**config.mk**
```make
export PLATFORM = ihp-sg13g2
export DESIGN_NAME = fifo_drain_flat
export DESIGN_NICKNAME = d
export VERILOG_FILES = /design/src/rtl/fifo_pkg.sv /design/src/rtl/fifo_drain_if.sv /design/src/rtl/fifo_skid_buf.sv /design/src/rtl/fifo_drain.sv /design/src/flat_wrapper.sv
export SDC_FILE = /design/constraint.sdc
export NUM_CORES = 1
export LEC_CHECK = 0
export BUFFER_PORTS_ARGS = -buffer_cell sg13g2_buf_2
export CAP_MARGIN = 0
export CORE_ASPECT_RATIO = 1.1
export CORE_MARGIN = 20
export CORE_UTILIZATION = 40
export DETAILED_ROUTE_END_ITERATION = 10
export REMOVE_ABC_BUFFERS = 1
export SLEW_MARGIN = 10
export SYNTH_ARGS = -nofsm -noshare
export SYNTH_HDL_FRONTEND = slang
export SYNTH_SLANG_ARGS = --single-unit
export TNS_END_PERCENT = 30
```
**constraint.sdc**
```tcl
create_clock -name clk -period 3.3 [get_ports clk]
set_input_delay 0.165 -clock clk [delete_from_list [all_inputs] [get_ports clk]]
set_output_delay 0.165 -clock clk [all_outputs]
set_load 0.01 [all_outputs]
```
**src/rtl/fifo_pkg.sv**
```systemverilog
// Shared constants and the drain-controller state type for the FIFO drain block.
package fifo_pkg;

  localparam int unsigned FIFO_WIDTH    = 16;
  localparam int unsigned FIFO_DEPTH    = 16;
  localparam int unsigned BURST_LEN_DEF = 4;
  localparam int unsigned WORD_CNT_W    = 16;
  localparam int unsigned BCNT_W        = 8;
  localparam int unsigned SKID_CNT_W    = 2;
  localparam int unsigned OCC_W         = 3;

  typedef enum logic [1:0] {
    IDLE = 2'd0,
    RUN  = 2'd1,
    STOP = 2'd2
  } drain_state_e;

endpackage

```
**src/rtl/fifo_drain_if.sv**
```systemverilog
// FIFO read port plus outgoing stream; master is the drain controller side.
interface fifo_drain_if #(
  parameter int unsigned WIDTH = fifo_pkg::FIFO_WIDTH
) ();

  logic             rd_en;
  logic [WIDTH-1:0] data_out;
  logic             empty;
  logic             underflow;
  logic [WIDTH-1:0] m_data;
  logic             m_valid;
  logic             m_ready;
  logic             m_last;

  modport master (
    output rd_en,
    input  data_out,
    input  empty,
    input  underflow,
    output m_data,
    output m_valid,
    input  m_ready,
    output m_last
  );

  modport slave (
    input  rd_en,
    output data_out,
    output empty,
    output underflow,
    input  m_data,
    input  m_valid,
    output m_ready,
    input  m_last
  );

endinterface

```
**src/rtl/fifo_skid_buf.sv**
```systemverilog
// Two-entry in-order buffer; entry 0 is always the oldest word.
module fifo_skid_buf #(
  parameter int unsigned WIDTH = fifo_pkg::FIFO_WIDTH
) (
  input  logic                                clk,
  input  logic                                rst_n,
  input  logic                                in_valid,
  input  logic [WIDTH-1:0]                    in_data,
  output logic                                out_valid,
  output logic [WIDTH-1:0]                    out_data,
  input  logic                                out_ready,
  output logic [fifo_pkg::SKID_CNT_W-1:0]     count
);
  import fifo_pkg::*;

  logic [WIDTH-1:0]      ent0;
  logic [WIDTH-1:0]      ent1;
  logic [SKID_CNT_W-1:0] cnt;
  logic                  pop;

  assign pop       = out_ready && (cnt != '0);
  assign out_valid = (cnt != '0);
  assign out_data  = ent0;
  assign count     = cnt;

  // Caller guarantees no push into a full buffer.
  always_ff @(posedge clk) begin
    if (!rst_n) begin
      ent0 <= '0;
      ent1 <= '0;
      cnt  <= '0;
    end else begin
      unique case ({in_valid, pop})
        2'b10: begin
          if (cnt == '0) ent0 <= in_data;
          else           ent1 <= in_data;
          cnt <= cnt + SKID_CNT_W'(1);
        end
        2'b01: begin
          ent0 <= ent1;
          cnt  <= cnt - SKID_CNT_W'(1);
        end
        2'b11: begin
          if (cnt == SKID_CNT_W'(1)) begin
            ent0 <= in_data;
          end else begin
            ent0 <= ent1;
            ent1 <= in_data;
          end
        end
        default: ;
      endcase
    end
  end

endmodule

```
**src/rtl/fifo_drain.sv**
```systemverilog
// Drains a synchronous FIFO into a valid/ready stream framed in fixed-length bursts.
module fifo_drain #(
  parameter int unsigned FIFO_WIDTH = fifo_pkg::FIFO_WIDTH,
  parameter int unsigned BURST_LEN  = fifo_pkg::BURST_LEN_DEF
) (
  input  logic                              clk,
  input  logic                              rst_n,
  input  logic                              drain_en,
  fifo_drain_if.master                      bus,
  output logic [fifo_pkg::WORD_CNT_W-1:0]   word_cnt,
  output logic                              underflow_err,
  output logic                              busy
);
  import fifo_pkg::*;

  localparam logic [BCNT_W-1:0] BCNT_LAST = BCNT_W'(BURST_LEN - 1);

  drain_state_e          state;
  drain_state_e          state_nxt;
  logic                  inflight;
  logic [SKID_CNT_W-1:0] count;
  logic                  head_valid;
  logic [FIFO_WIDTH-1:0] head;
  logic [BCNT_W-1:0]     bcnt;
  logic                  xfer_c;
  logic                  rd_c;
  logic [OCC_W-1:0]      occ_c;

  fifo_skid_buf #(.WIDTH(FIFO_WIDTH)) u_skid (
    .clk       (clk),
    .rst_n     (rst_n),
    .in_valid  (inflight),
    .in_data   (bus.data_out),
    .out_valid (head_valid),
    .out_data  (head),
    .out_ready (bus.m_ready),
    .count     (count)
  );

  assign xfer_c      = head_valid && bus.m_ready;
  assign bus.rd_en   = rd_c;
  assign bus.m_valid = head_valid;
  assign bus.m_data  = head;
  assign bus.m_last  = head_valid && (bcnt == BCNT_LAST);

  always_ff @(posedge clk) begin
    if (!rst_n) state <= IDLE;
    else        state <= state_nxt;
  end

  // Occupancy excludes the word leaving this cycle so reads can sustain one per cycle.
  always_comb begin
    state_nxt = state;
    occ_c     = OCC_W'(count) + OCC_W'(inflight) - OCC_W'(xfer_c);
    rd_c      = 1'b0;
    unique case (state)
      IDLE: if (drain_en) state_nxt = RUN;
      RUN: begin
        if (!drain_en) state_nxt = STOP;
        rd_c = rst_n && drain_en && !bus.empty && (occ_c < OCC_W'(2));
      end
      STOP: begin
        if (drain_en)                          state_nxt = RUN;
        else if (!inflight && (count == '0))   state_nxt = IDLE;
      end
      default: state_nxt = IDLE;
    endcase
  end

  // rd_c already implies the FIFO was non-empty, so it marks an issued read.
  always_ff @(posedge clk) begin
    if (!rst_n) begin
      inflight      <= 1'b0;
      busy          <= 1'b0;
      underflow_err <= 1'b0;
    end else begin
      inflight      <= rd_c;
      busy          <= (state_nxt != IDLE);
      underflow_err <= underflow_err | bus.underflow;
    end
  end

  // Burst position survives STOP/IDLE so framing resumes mid-burst.
  always_ff @(posedge clk) begin
    if (!rst_n) begin
      bcnt     <= '0;
      word_cnt <= '0;
    end else if (xfer_c) begin
      word_cnt <= word_cnt + WORD_CNT_W'(1);
      if (bcnt == BCNT_LAST) bcnt <= '0;
      else                   bcnt <= bcnt + BCNT_W'(1);
    end
  end

endmodule

```
**src/flat_wrapper.sv**
```systemverilog
// flat-port wrapper written by rule: the top's interface ports become plain ports
module fifo_drain_flat import fifo_pkg::*;
#(
  parameter int unsigned FIFO_WIDTH = fifo_pkg::FIFO_WIDTH,
  parameter int unsigned BURST_LEN  = fifo_pkg::BURST_LEN_DEF
)
  (clk, rst_n, drain_en, word_cnt, underflow_err, busy, bus_rd_en, bus_data_out, bus_empty, bus_underflow, bus_m_data, bus_m_valid, bus_m_ready, bus_m_last);
  fifo_drain_if #(.WIDTH((16))) bus_i ();
  input  logic clk;
  input  logic rst_n;
  input  logic drain_en;
  output logic [fifo_pkg::WORD_CNT_W-1:0] word_cnt;
  output logic underflow_err;
  output logic busy;
  output wire logic [$bits(bus_i.rd_en)-1:0] bus_rd_en;
  input wire logic [$bits(bus_i.data_out)-1:0] bus_data_out;
  input wire logic [$bits(bus_i.empty)-1:0] bus_empty;
  input wire logic [$bits(bus_i.underflow)-1:0] bus_underflow;
  output wire logic [$bits(bus_i.m_data)-1:0] bus_m_data;
  output wire logic [$bits(bus_i.m_valid)-1:0] bus_m_valid;
  input wire logic [$bits(bus_i.m_ready)-1:0] bus_m_ready;
  output wire logic [$bits(bus_i.m_last)-1:0] bus_m_last;
  assign bus_rd_en = bus_i.rd_en;
  assign bus_i.data_out = bus_data_out;
  assign bus_i.empty = bus_empty;
  assign bus_i.underflow = bus_underflow;
  assign bus_m_data = bus_i.m_data;
  assign bus_m_valid = bus_i.m_valid;
  assign bus_i.m_ready = bus_m_ready;
  assign bus_m_last = bus_i.m_last;
  fifo_drain #(.FIFO_WIDTH(FIFO_WIDTH), .BURST_LEN(BURST_LEN)) u_core (.clk(clk), .rst_n(rst_n), .drain_en(drain_en), .bus(bus_i), .word_cnt(word_cnt), .underflow_err(underflow_err), .busy(busy));
endmodule
```
Word-level counts from Yosys, hierarchy flattened
Cells that the tools add are included.
{ "classes": {"mux": 14, "magnitude_cmp": 1, "n_shift": 0, "n_eq_ne": 10, "mul": 0, "div": 0, "reduce_logical": 17, "n_bitwise": 1, "n_addsub": 6} }
{ "op_table": {"columns": ["operator", "count"], "rows": [
  ["2-to-1 mux 16 bit", 4],
  ["case mux 16 bit (3 select lines)", 1],
  ["case mux 16 bit (2 select lines)", 1],
  ["adder 16 x 1 -> 16 bit, second input constant", 1],
  ["adder 8 x 1 -> 8 bit, second input constant", 1],
  ["equality test 8 x 2 -> 1 bit, second input constant", 1],
  ["2-to-1 mux 2 bit", 4],
  ["2-to-1 mux 8 bit", 1],
  ["nonzero test 2 bit", 4],
  ["equality test 2 x 1 -> 1 bit, second input constant", 3],
  ["equality test 2 bit, second input constant", 3],
  ["logical AND 1 bit", 6],
  ["!= test 2 bit, second input constant", 3],
  ["case mux 2 bit (3 select lines)", 1],
  ["logical NOT 2 bit", 2],
  ["case mux 2 bit (2 select lines)", 1],
  ["adder 2 x 1 -> 3 bit", 1],
  ["less-than comparator 3 x 2 -> 1 bit, second input constant", 1],
  ["AND reduction 3 bit", 1],
  ["nonzero test 3 bit", 1],
  ["subtractor 3 x 1 -> 3 bit", 1],
  ["adder 2 x 1 -> 2 bit, second input constant", 1],
  ["logical NOT 1 bit", 2],
  ["AND reduction 2 bit", 1],
  ["other kinds (3)", 3]
]} }
{ "word_totals": {"out_inout_bits": 37, "latch_bits": 0, "word_cells": 58, "ram_bits": 0, "mem_bits_ro": 0, "register_bits": 63, "in_bits": 22, "n_memories": 0} }

Longest topological paths before layout
Gate-level depths: netlist (run 1).
{ "depth": {"depth_word": 6, "depth_mapped": 7, "mapped_depth_nobuf": 4} }

Cells and area by module
From an unflattened synthesis (run 1), not the netlist that was laid out.
{ "unflattened": {"hier_cells": 375, "area_unflattened_um2": 6477.3} }
{ "by_module_without_submodules": {"columns": ["module", "n_inst", "seq_area_each_um2", "cells_each", "area_each_um2"], "rows": [
  ["fifo_skid_buf", 1, 1665.6, 229, 3855.5],
  ["fifo_drain", 1, 1420.7, 146, 2621.8]
]} }

Least setup slack after synthesis (run 1)
OpenSTA, ideal clock, no wires.
{ "synth_path": {"kind": "reg2reg", "from": "register u_core.u_skid.cnt[1] (netlist: u_core.u_skid.count[1])", "to": "register u_core.word_cnt[10] (netlist name)", "period_less_slack_ns": 1.034, "path_slack_ns": 2.266, "setup_time_ns": 0.126, "stages_incl_launch_ff": 7, "n_path_buf": 2, "t_arrival_ns": 0.908, "t_required_ns": 3.174, "path_cell_list": "dfrbpq_1 o21ai_1 buf_4 or4_1 buf_2 or3_1 a21oi_1"} }
{ "synth_via": {"elab_chain_len": 2} }
{ "synth_rtl": {"columns": ["element", "line_no", "source"], "rows": [
  ["from (decl)", "fifo_skid_buf.sv:18", "logic [SKID_CNT_W-1:0] cnt;"],
  ["from (signal assigned)", "fifo_skid_buf.sv:37", "cnt <= cnt + SKID_CNT_W'(1);"],
  ["from (signal assigned)", "fifo_skid_buf.sv:41", "cnt <= cnt - SKID_CNT_W'(1);"],
  ["nonzero test 2 bit", "fifo_skid_buf.sv:22", "assign out_valid = (cnt != '0);"],
  ["logical AND 1 bit", "fifo_drain.sv:40", "assign xfer_c = head_valid && bus.m_ready;"],
  ["to (signal assigned)", "fifo_drain.sv:89", "word_cnt <= word_cnt + WORD_CNT_W'(1);"],
  ["to (decl)", "fifo_drain.sv:10", "output logic [fifo_pkg::WORD_CNT_W-1:0] word_cnt,"]
]} }
Every way passes these cells.
A chain may end at the register's enable or synchronous reset.

Final worst setup path (run 1)
{ "layout_path": {"from": "register u_core.u_skid.cnt[1] (netlist: u_core.u_skid.count[1])", "to": "register u_core.u_skid.ent0[2] (netlist: u_core.u_skid.out_data[2])"} }
{ "layout_via": {"elab_chain_len": 5, "elab_cells_between_ends": 12, "cone_classes": "eq/ne: 5; mux: 2; reduce/logical: 5"} }
{ "layout_rtl": {"columns": ["element", "line_no", "source"], "rows": [
  ["nonzero test 2 bit", "fifo_skid_buf.sv:21", "assign pop = out_ready && (cnt != '0);"],
  ["logical AND 1 bit", "fifo_skid_buf.sv:21", null],
  ["equality test 2 bit or equality test 2 x 1 -> 1 bit (tied branches)", "fifo_skid_buf.sv:33", "unique case ({in_valid, pop})"],
  ["!= test 2 bit (no source line) or nonzero test 3 bit (tied branches)", null, null],
  ["AND reduction 2 bit (no source line)", null, null],
  ["to (signal assigned)", "fifo_skid_buf.sv:35", "if (cnt == '0) ent0 <= in_data;"],
  ["to (signal assigned)", "fifo_skid_buf.sv:40", "ent0 <= ent1;"],
  ["to (signal assigned)", "fifo_skid_buf.sv:45", "ent0 <= in_data;"],
  ["to (decl)", "fifo_skid_buf.sv:16", "logic [WIDTH-1:0] ent0;"]
]} }
Several ways; a longest one is shown, not always the timed one.

==> results of run 1 <==
[cells in the final DEF (no fill, tap or decap), drive strengths merged, types with 6 or more instances in the layout]
cell    netlist  routed
buf          19      96
dfrbpq       63      63
tiehi         1      63
inv          43      44
nor2         39      39
mux2         36      36
o21ai        29      29
a21oi        26      26
xnor2        13      13
nand2         8       8
nand3         8       8
nand4         7       7
nor3          7       7
nor4          6       6
[how the worst max path moves through the flow]
stage / endpoint / slack, ns
CTS: u_core.u_skid.out_data[2]$_SDFFE_PN0P_ / 1.73
finish: u_core.u_skid.out_data[2]$_SDFFE_PN0P_ / 1.71
global placement: u_core.u_skid.out_data[7]$_SDFFE_PN0P_ / 1.86
floorplan: u_core.u_skid.out_data[0]$_SDFFE_PN0P_ / 1.45
global route: u_core.u_skid.out_data[2]$_SDFFE_PN0P_ / 1.59
detailed placement: u_core.u_skid.out_data[2]$_SDFFE_PN0P_ / 1.74
[registers in the layout, summed over array words and instances (netlist names)]
name,count
u_core.u_skid.out_data,16
u_core.u_skid.ent1,16
u_core.inflight,1
u_core.u_skid.count,2
u_core.bcnt,8
u_core.busy,1
u_core.word_cnt,16
u_core.state,2
u_core.underflow_err,1
[metal layers]
metal,vias to the layer above,routed length [um],GRT usage (%)
Metal3,33,4030,8.19
Metal1,1361,-,-
Metal2,1007,5790,14.9
Metal5,-,0,0
Metal4,0,110,0
[kinds of logic (layout without fill, tap and decap cells)]
kind of cell / Yosys count / count (layout) / share of synthesized area, %
simple gates: 94 / 94 / 14.7
xor+xnor: 17 / 17 / 4.31
flops: 63 / 63 / 53.8
mux: 36 / 36 / 11.4
buf+inv: 62 / 141 / 6.90
other cells: 1 / 63 / 0.127
compound gates: 55 / 55 / 8.71
[report_power, final]
group / switching [W] / internal [W]
clock: 0.000205 / 0.000365
sequential: 0.00000609 / 0.00105
combinational: 0.0000444 / 0.0000319
total: 0.000255 / 0.00145
[what timing repair did]
action / 4_1_cts / 5_1_grt
endpoints found under the setup margin: 0 / 0
setup buffers: 0 / 0
hold buffers: 1 / 0
gates resized for setup: 0 / 0
hold endpoints to repair: 1 / 0
[per-stage QoR]
step	utilization (%)	power, W	setup WS [ns]
finish	51.7	0.00171	1.71
global route	51.7	0.00176	1.59
CTS	51.7	0.00172	1.73
detailed placement	48.7	0.00114	1.74
global placement	48.7	0.00114	1.86
floorplan	-	0.00111	1.45
[layout make-up]
class                      count  area [um^2]  share of cell area, %
multi-input combinational    202         2240                   31.5
timing repair buffer          80          695                   9.77
tie                           63          457                   6.43
inverter                      43          234                   3.29
clock buffer                  17          392                   5.51
sequential                    63         3090                   43.4
clock inverter                 1         5.44                 0.0765
[worst register-to-register path: cells and delay by family, from the launching register on]
| kind | cells | stage delay (ns) |
|---|---|---|
| flops | 1 | 0.24 |
| simple gates | 1 | 0.18 |
| compound gates | 3 | 0.48 |
| buf+inv | 3 | 0.58 |
==> impl_metrics.csv, run 1 <==
group,metric,value,unit
clock_network,clkLatencyLatePin,0.33,ns
pwr,power.density,240,nW/um^2
cells_and_area,nNetsFinal,492,
setup_path,timing.critical_path.depth,7,
synthesis,synth_largest_type_area_fraction,53.8,%
sta,worst_rel_slew_slack,86.2,%
sta,finalHoldViolCount,0,
setup_path,worst_path_most_repeated_cell,"sg13g2_buf_1",
setup_path,worst-endpoint-required,3.50,ns
worst_hold_path,hold_path_end,"u_core.underflow_err$_SDFF_PN0_",
clock_network,cts_buffers,17,
clock_network,cts.path.max_buffers,2,
synthesis,yosysSeqAreaShare,53.8,%
setup_path,crit_path_end_kind,"flip-flop",
sta,finClkSkew,0.00226,ns
worst_hold_path,worst_hold_startpoint,"bus_underflow",
placed_design,port_buffers,58,
drt,vias_per_cell,5.12,
clock_network,clkTransAtPathRegs,0.03,ns
cells_and_area,design_area_final,7110,um^2
setup_path,ff2ff_setup_slack,1.71,ns
sta,min_period,1.59,ns
setup_path,r2r_cells,7,
drt,antenna_violating_nets_post_route,0,
grt,groute.usage.overall,5.55,%
run_status,run_status,"finished with violations",
setup_path,critical_path.reg2reg.endpoint,"u_core.u_skid.out_data[2]$_SDFFE_PN0P_",
die,initial_utilization,41.7,%
sta,timing.final.max_slew_violations,0,
drt,drt-pass1-iter-count,4,
cells_and_area,stdcell_count,469,
synthesis,gate_count_after_technology_mapping,328,
setup_path,worstPathArrival,1.79,ns
flow_run,max-cap-violations,0,
placed_design,globalplace.congestion,0.483,
die,die_area,25500,um^2
worst_hold_path,hold_removal_path_class,"in2reg",
sta,fin_worst_hold_slack,0.0335,ns
clock_network,cts_tree,"done",
cells_and_area,n_fill_cell,823,
clock_network,cts_root_buf,"sg13g2_buf_4",
setup_path,setup.worst_path.start,"u_core.u_skid.count[1]$_SDFFE_PN0P_",
die,tap-cell-count,0,
synthesis,synthesis.area,5730,um^2
sta,rsz0062_at_grt,"false",
setup_path,worst_r2r_startpoint,"u_core.u_skid.count[1]$_SDFFE_PN0P_",
sta,finalSetupTns,0,ns
placed_design,placed_cells_incl_taps,450,
sta,drv_fanout,1,
sta,worst_pin_slew,0.347,ns
setup_path,timing.critical_path.slowest_stage_cell,"sg13g2_o21ai_1",
die,chipWidth,154,um
cells_and_area,area_overhead_of_the_layout_relative_to_synthesis,24.1,%
sta,max_clock_freq,0.630,GHz
synthesis,yosys-top-cells-area,"sg13g2_dfrbpq_1 (54%), sg13g2_mux2_1 (11%), sg13g2_nor2_1 (4.9%), sg13g2_o21ai_1 (4.6%), sg13g2_a21oi_1 (4.1%)",
placed_design,dp.final_hpwl,7.88,mm
die,die_y,166,um
setup_path,critical-path-max-stage-delay,0.31,ns
drt,avgRoutedWirePerCell,21.2,um
synthesis,synth.most_common_cell,"sg13g2_dfrbpq_1",
synthesis,cell_taking_the_most_area_after_synthesis,"sg13g2_dfrbpq_1",
synthesis,postSynth.topFlopCell,"sg13g2_dfrbpq_1",
pwr,max-vdd-ir-drop,2.38,mV
grt,remaining_global_route_overflow,0,
grt,grt_pass1_vias,2515,
grt,grt_first_pass_wirelength,15.6,mm
die,core.rowCount,32,
worst_hold_path,holdPathStages,3,
pwr,leakagePower,442,nW
clock_network,numClockSinks,63,
drt,drt_iter0_drc,93,
placed_design,placed_cell_area,6700,um^2
die,core_area,13800,um^2
cells_and_area,drive_gt1_share,16.2,%
synthesis,synth_cell_type_count,27,
setup_path,cpLargestDelayFamily,"buffers and inverters",
drt,vias,2401,
grt,grt_antenna_before_repair,0,
setup_path,timing.critical_path.fanout_max,8,
drt,number_of_remaining_drc_errors,0,
clock_network,htreeDepth,4,
sta,timing.final.setup_violations,0,
setup_path,timing_worst_setup_path_type,"reg2reg",
synthesis,avgSynthCellArea,17.5,um^2
sta,timing.final.crit_share,48.1,%
setup_path,timing.critical_path.cells,"or2_1 -> o21ai_1 -> buf_1 -> buf_1 -> buf_1 -> o21ai_1 -> a21oi_1",
synthesis,flops_latches_synth,63,
synthesis,ys_top_cells_by_count,"sg13g2_dfrbpq_1 (63), sg13g2_inv_1 (43), sg13g2_nor2_1 (39), sg13g2_mux2_1 (36), sg13g2_o21ai_1 (29)",
setup_path,timing.critical_path.from_type,"flip-flop",
grt,grt_max_degree,17,
die,top_level_pins,59,
setup_path,critPathBufInv,3,
cells_and_area,antenna_cells,0,
drt,totalWireLength,9.93,mm
run_status,violations,"fanout limit",
synthesis,yosysWarnings,1,
(Power assumes the default switching activity.)
==> run 2, diff against run 1 <==
--- a/config.mk
+++ b/config.mk
@@ -5,6 +5,7 @@
 export SDC_FILE = /design/constraint.sdc
 export NUM_CORES = 1
 export LEC_CHECK = 0
+export ABC_AREA = 1
 export BUFFER_PORTS_ARGS = -buffer_cell sg13g2_buf_2
 export CAP_MARGIN = 0
 export CORE_ASPECT_RATIO = 1.1
==> constraint.sdc (replaced) <==
create_clock -name clk -period 1.6 [get_ports clk]
set_input_delay 0.08 -clock clk [delete_from_list [all_inputs] [get_ports clk]]
set_output_delay 0.08 -clock clk [all_outputs]
set_load 0.01 [all_outputs]
==> run 2 against run 1 <==
  * The run still ends with fanout limit unresolved
  * Register-to-register slack got worse by 1.6 ns
  * Via count rose by 2.7%
  * Synthesized cell count fell by 1.2%
  * Clock-buffer cell count did not move
  * Sequential share of layout area rose by 0.17 points
  * Cell area fell by 0.15%
  * Global-route usage barely moved
  * Die area fell by 6.7%
  * Non-clock buffer count rose by 34
  * Clock skew rose by 0.00072 ns
  * Critical path depth rose by 4
  * Total power rose by 100%
==> impl_metrics.csv, run 2 <==
group,metric,value,unit
pwr,max-vdd-ir-drop,9.44,mV
setup_path,crit_path_end_kind,"flip-flop",
setup_path,timing_worst_setup_path_type,"reg2reg",
setup_path,worst-endpoint-required,1.80,ns
clock_network,clkTransAtPathRegs,0.03,ns
cells_and_area,drive_gt1_share,18.1,%
setup_path,timing.critical_path.from_type,"flip-flop",
clock_network,cts_buffers,17,
run_status,run_status,"finished with violations",
synthesis,avgSynthCellArea,16.1,um^2
worst_hold_path,holdPathStages,5,
sta,min_period,1.50,ns
drt,vias,2465,
placed_design,globalplace.congestion,0.506,
run_status,violations,"fanout limit",
clock_network,cts_root_buf,"sg13g2_buf_4",
synthesis,synth_largest_type_area_fraction,59.1,%
placed_design,placed_cell_area,6270,um^2
cells_and_area,design_area_final,7100,um^2
synthesis,yosysWarnings,1,
sta,finClkSkew,0.00298,ns
worst_hold_path,worst_hold_startpoint,"bus_data_out[3]",
setup_path,r2r_cells,11,
grt,grt_antenna_before_repair,0,
drt,vias_per_cell,4.91,
grt,grt_max_degree,17,
synthesis,synthesis.area,5220,um^2
setup_path,worstPathArrival,1.71,ns
placed_design,place_ws,0.0855,ns
sta,worst_pin_slew,0.234,ns
die,die_y,160,um
cells_and_area,layout.cells.most_common_list,"sg13g2_tiehi (63), sg13g2_buf_2 (60), sg13g2_dfrbpq_1 (59)",
worst_hold_path,hold_removal_path_class,"in2reg",
cells_and_area,area_overhead_of_the_layout_relative_to_synthesis,36.0,%
grt,groute.usage.overall,5.52,%
pwr,leakagePower,360,nW
pwr,power.density,491,nW/um^2
clock_network,htreeDepth,4,
placed_design,dp.final_hpwl,7.32,mm
sta,timing.final.max_slew_violations,0,
synthesis,synth_cell_type_count,23,
cells_and_area,layout.core_utilization,57.7,%
die,core.rowCount,30,
synthesis,flops_latches_synth,63,
drt,drt-pass1-iter-count,4,
synthesis,ys_top_cells_by_count,"sg13g2_dfrbpq_1 (63), sg13g2_a21oi_1 (55), sg13g2_inv_1 (40), sg13g2_o21ai_1 (35), sg13g2_nand2_1 (33)",
clock_network,clkLatencyLatePin,0.32,ns
sta,drv_fanout,1,
drt,drt_iter0_drc,98,
sta,finalSetupTns,0,ns
drt,number_of_remaining_drc_errors,0,
die,core_area,12300,um^2
sta,timing.final.setup_violations,0,
clock_network,numClockSinks,63,
clock_network,cts.path.max_buffers,2,
setup_path,worst_r2r_startpoint,"u_core.u_skid.count[0]$_SDFFE_PN0P_",
placed_design,port_buffers,58,
die,top_level_pins,59,
sta,rsz0062_at_grt,"true",
worst_hold_path,hold_path_end,"u_core.u_skid.out_data[3]$_SDFFE_PN0P_",
grt,grt_pass1_vias,2504,
clock_network,cts_tree,"done",
cells_and_area,nNetsFinal,525,
sta,max_clock_freq,0.665,GHz
sta,worst_rel_slew_slack,90.7,%
sta,finalHoldViolCount,0,
flow_run,max-cap-violations,0,
die,tap-cell-count,0,
synthesis,synth.most_common_cell,"sg13g2_dfrbpq_1",
drt,totalWireLength,9.40,mm
sta,post-route-worst-setup-slack,0.0967,ns
grt,grt_first_pass_wirelength,14.8,mm
synthesis,yosys-top-cells-area,"sg13g2_dfrbpq_1 (59%), sg13g2_a21oi_1 (9.6%), sg13g2_o21ai_1 (6.1%), sg13g2_nand2_1 (4.6%), sg13g2_inv_1 (4.2%)",
die,chipWidth,149,um
drt,antenna_violating_nets_post_route,0,
die,die_area,23800,um^2
synthesis,yosysSeqAreaShare,59.1,%
grt,remaining_global_route_overflow,0,
synthesis,postSynth.topFlopCell,"sg13g2_dfrbpq_1",
die,initial_utilization,42.4,%
cells_and_area,layout_commonest_cell,"sg13g2_tiehi",
setup_path,timing.critical_path.fanout_max,5,
sta,timing.final.crit_share,94.0,%
setup_path,ff2ff_setup_slack,0.1,ns
synthesis,gate_count_after_technology_mapping,324,
drt,avgRoutedWirePerCell,18.7,um
synthesis,cell_taking_the_most_area_after_synthesis,"sg13g2_dfrbpq_1",
cells_and_area,antenna_cells,0,
setup_path,critical_path.reg2reg.endpoint,"u_core.word_cnt[13]$_SDFFE_PN0P_",
[run 2: cell types whose count changed in the layout (fill, tap and decap cells not counted), moves of 9 or more]
cell | before | now
sg13g2_nand2_1 | 8 | 31
sg13g2_nor3_1 | 7 | 21
sg13g2_dlygate4sd3_1 | 1 | 21
sg13g2_mux2_1 | 36 | 0
sg13g2_a21oi_1 | 26 | 54
sg13g2_xnor2_1 | 13 | 2
sg13g2_nor2_1 | 39 | 30
sg13g2_buf_1 | 21 | 33
[run 2: metal layers]
metal	global-route usage [%]	wire, um	share of wire (%)
Metal2	13.7	5090	54
Metal3	8.87	4190	45
Metal4	0	115	1.2
Metal5	0	0	0
[run 2: kinds of logic (layout without fill, tap and decap cells)]
kind of cell | Yosys count | after routing | share of synthesized area (%)
other cells | 1 | 63 | 0.139
flops | 63 | 63 | 59.1
xor+xnor | 2 | 2 | 0.556
buf+inv | 56 | 172 | 6.40
simple gates | 112 | 112 | 18.1
compound gates | 90 | 90 | 15.6
[run 2: critical path, stage by stage, from the launching register on]
cell and delay (ns):
sg13g2_dfrbpq_2 0.21, sg13g2_nor2_2 0.05, sg13g2_nor2_2 0.07, sg13g2_nand3_1 0.14, sg13g2_nor3_2 0.16, sg13g2_nand4_1 0.21
sg13g2_nor3_2 0.18, sg13g2_nand2_2 0.08, sg13g2_nor2b_2 0.09, sg13g2_buf_1 0.09, sg13g2_nor2_1 0.03, sg13g2_nor2_1 0.06
[run 2: repair_timing]
| item | 4_1_cts | 5_1_grt |
|---|---|---|
| endpoints found under the hold margin | 20 | 0 |
| setup buffers | 0 | 9 |
| resized for setup | 0 | 8 |
| endpoints found under the setup margin | 0 | 6 |
| hold buffers | 21 | 0 |
[run 2: layout make-up]
type,instances,area [um^2]
Timing Repair Buffer,114,1130
Fill cell,689,5200
Inverter,40,218
Clock buffer,17,392
Sequential cell,63,3090
Multi-Input combinational cell,204,1810
Clock inverter,1,5.44
Tie cell,63,457
[run 2: how the worst max path moves through the flow]
stage               slack [ns]                                 from                                  to  depth (start not counted)
floorplan                 0.21  u_core.u_skid.count[0]$_SDFFE_PN0P_  u_core.u_skid.ent1[0]$_SDFFE_PN0P_                          4
global placement          0.14      u_core.word_cnt[0]$_SDFFE_PN0P_    u_core.word_cnt[14]$_SDFFE_PN0P_                         10
detailed placement        0.09      u_core.word_cnt[0]$_SDFFE_PN0P_    u_core.word_cnt[14]$_SDFFE_PN0P_                         10
CTS                       0.07  u_core.u_skid.count[0]$_SDFFE_PN0P_  u_core.u_skid.ent1[5]$_SDFFE_PN0P_                          6
global route             -0.02  u_core.u_skid.count[0]$_SDFFE_PN0P_    u_core.word_cnt[13]$_SDFFE_PN0P_                         11
finish                     0.1  u_core.u_skid.count[0]$_SDFFE_PN0P_    u_core.word_cnt[13]$_SDFFE_PN0P_                         11
[run 2: report_power, final]
part / switching, W / internal (W)
sequential: 0.00000780 / 0.00216
combinational: 0.0000818 / 0.0000677
clock: 0.000421 / 0.000752
[run 2: stage by stage]
step	hold WS [ns]	total power, W	cells
detailed placement	0.228	0.00231	454
CTS	0.0409	0.00352	493
global route	0.0471	0.00361	502
global placement	0.232	0.00231	454
finish	0.0562	0.00349	502
floorplan	0.136	0.00224	370
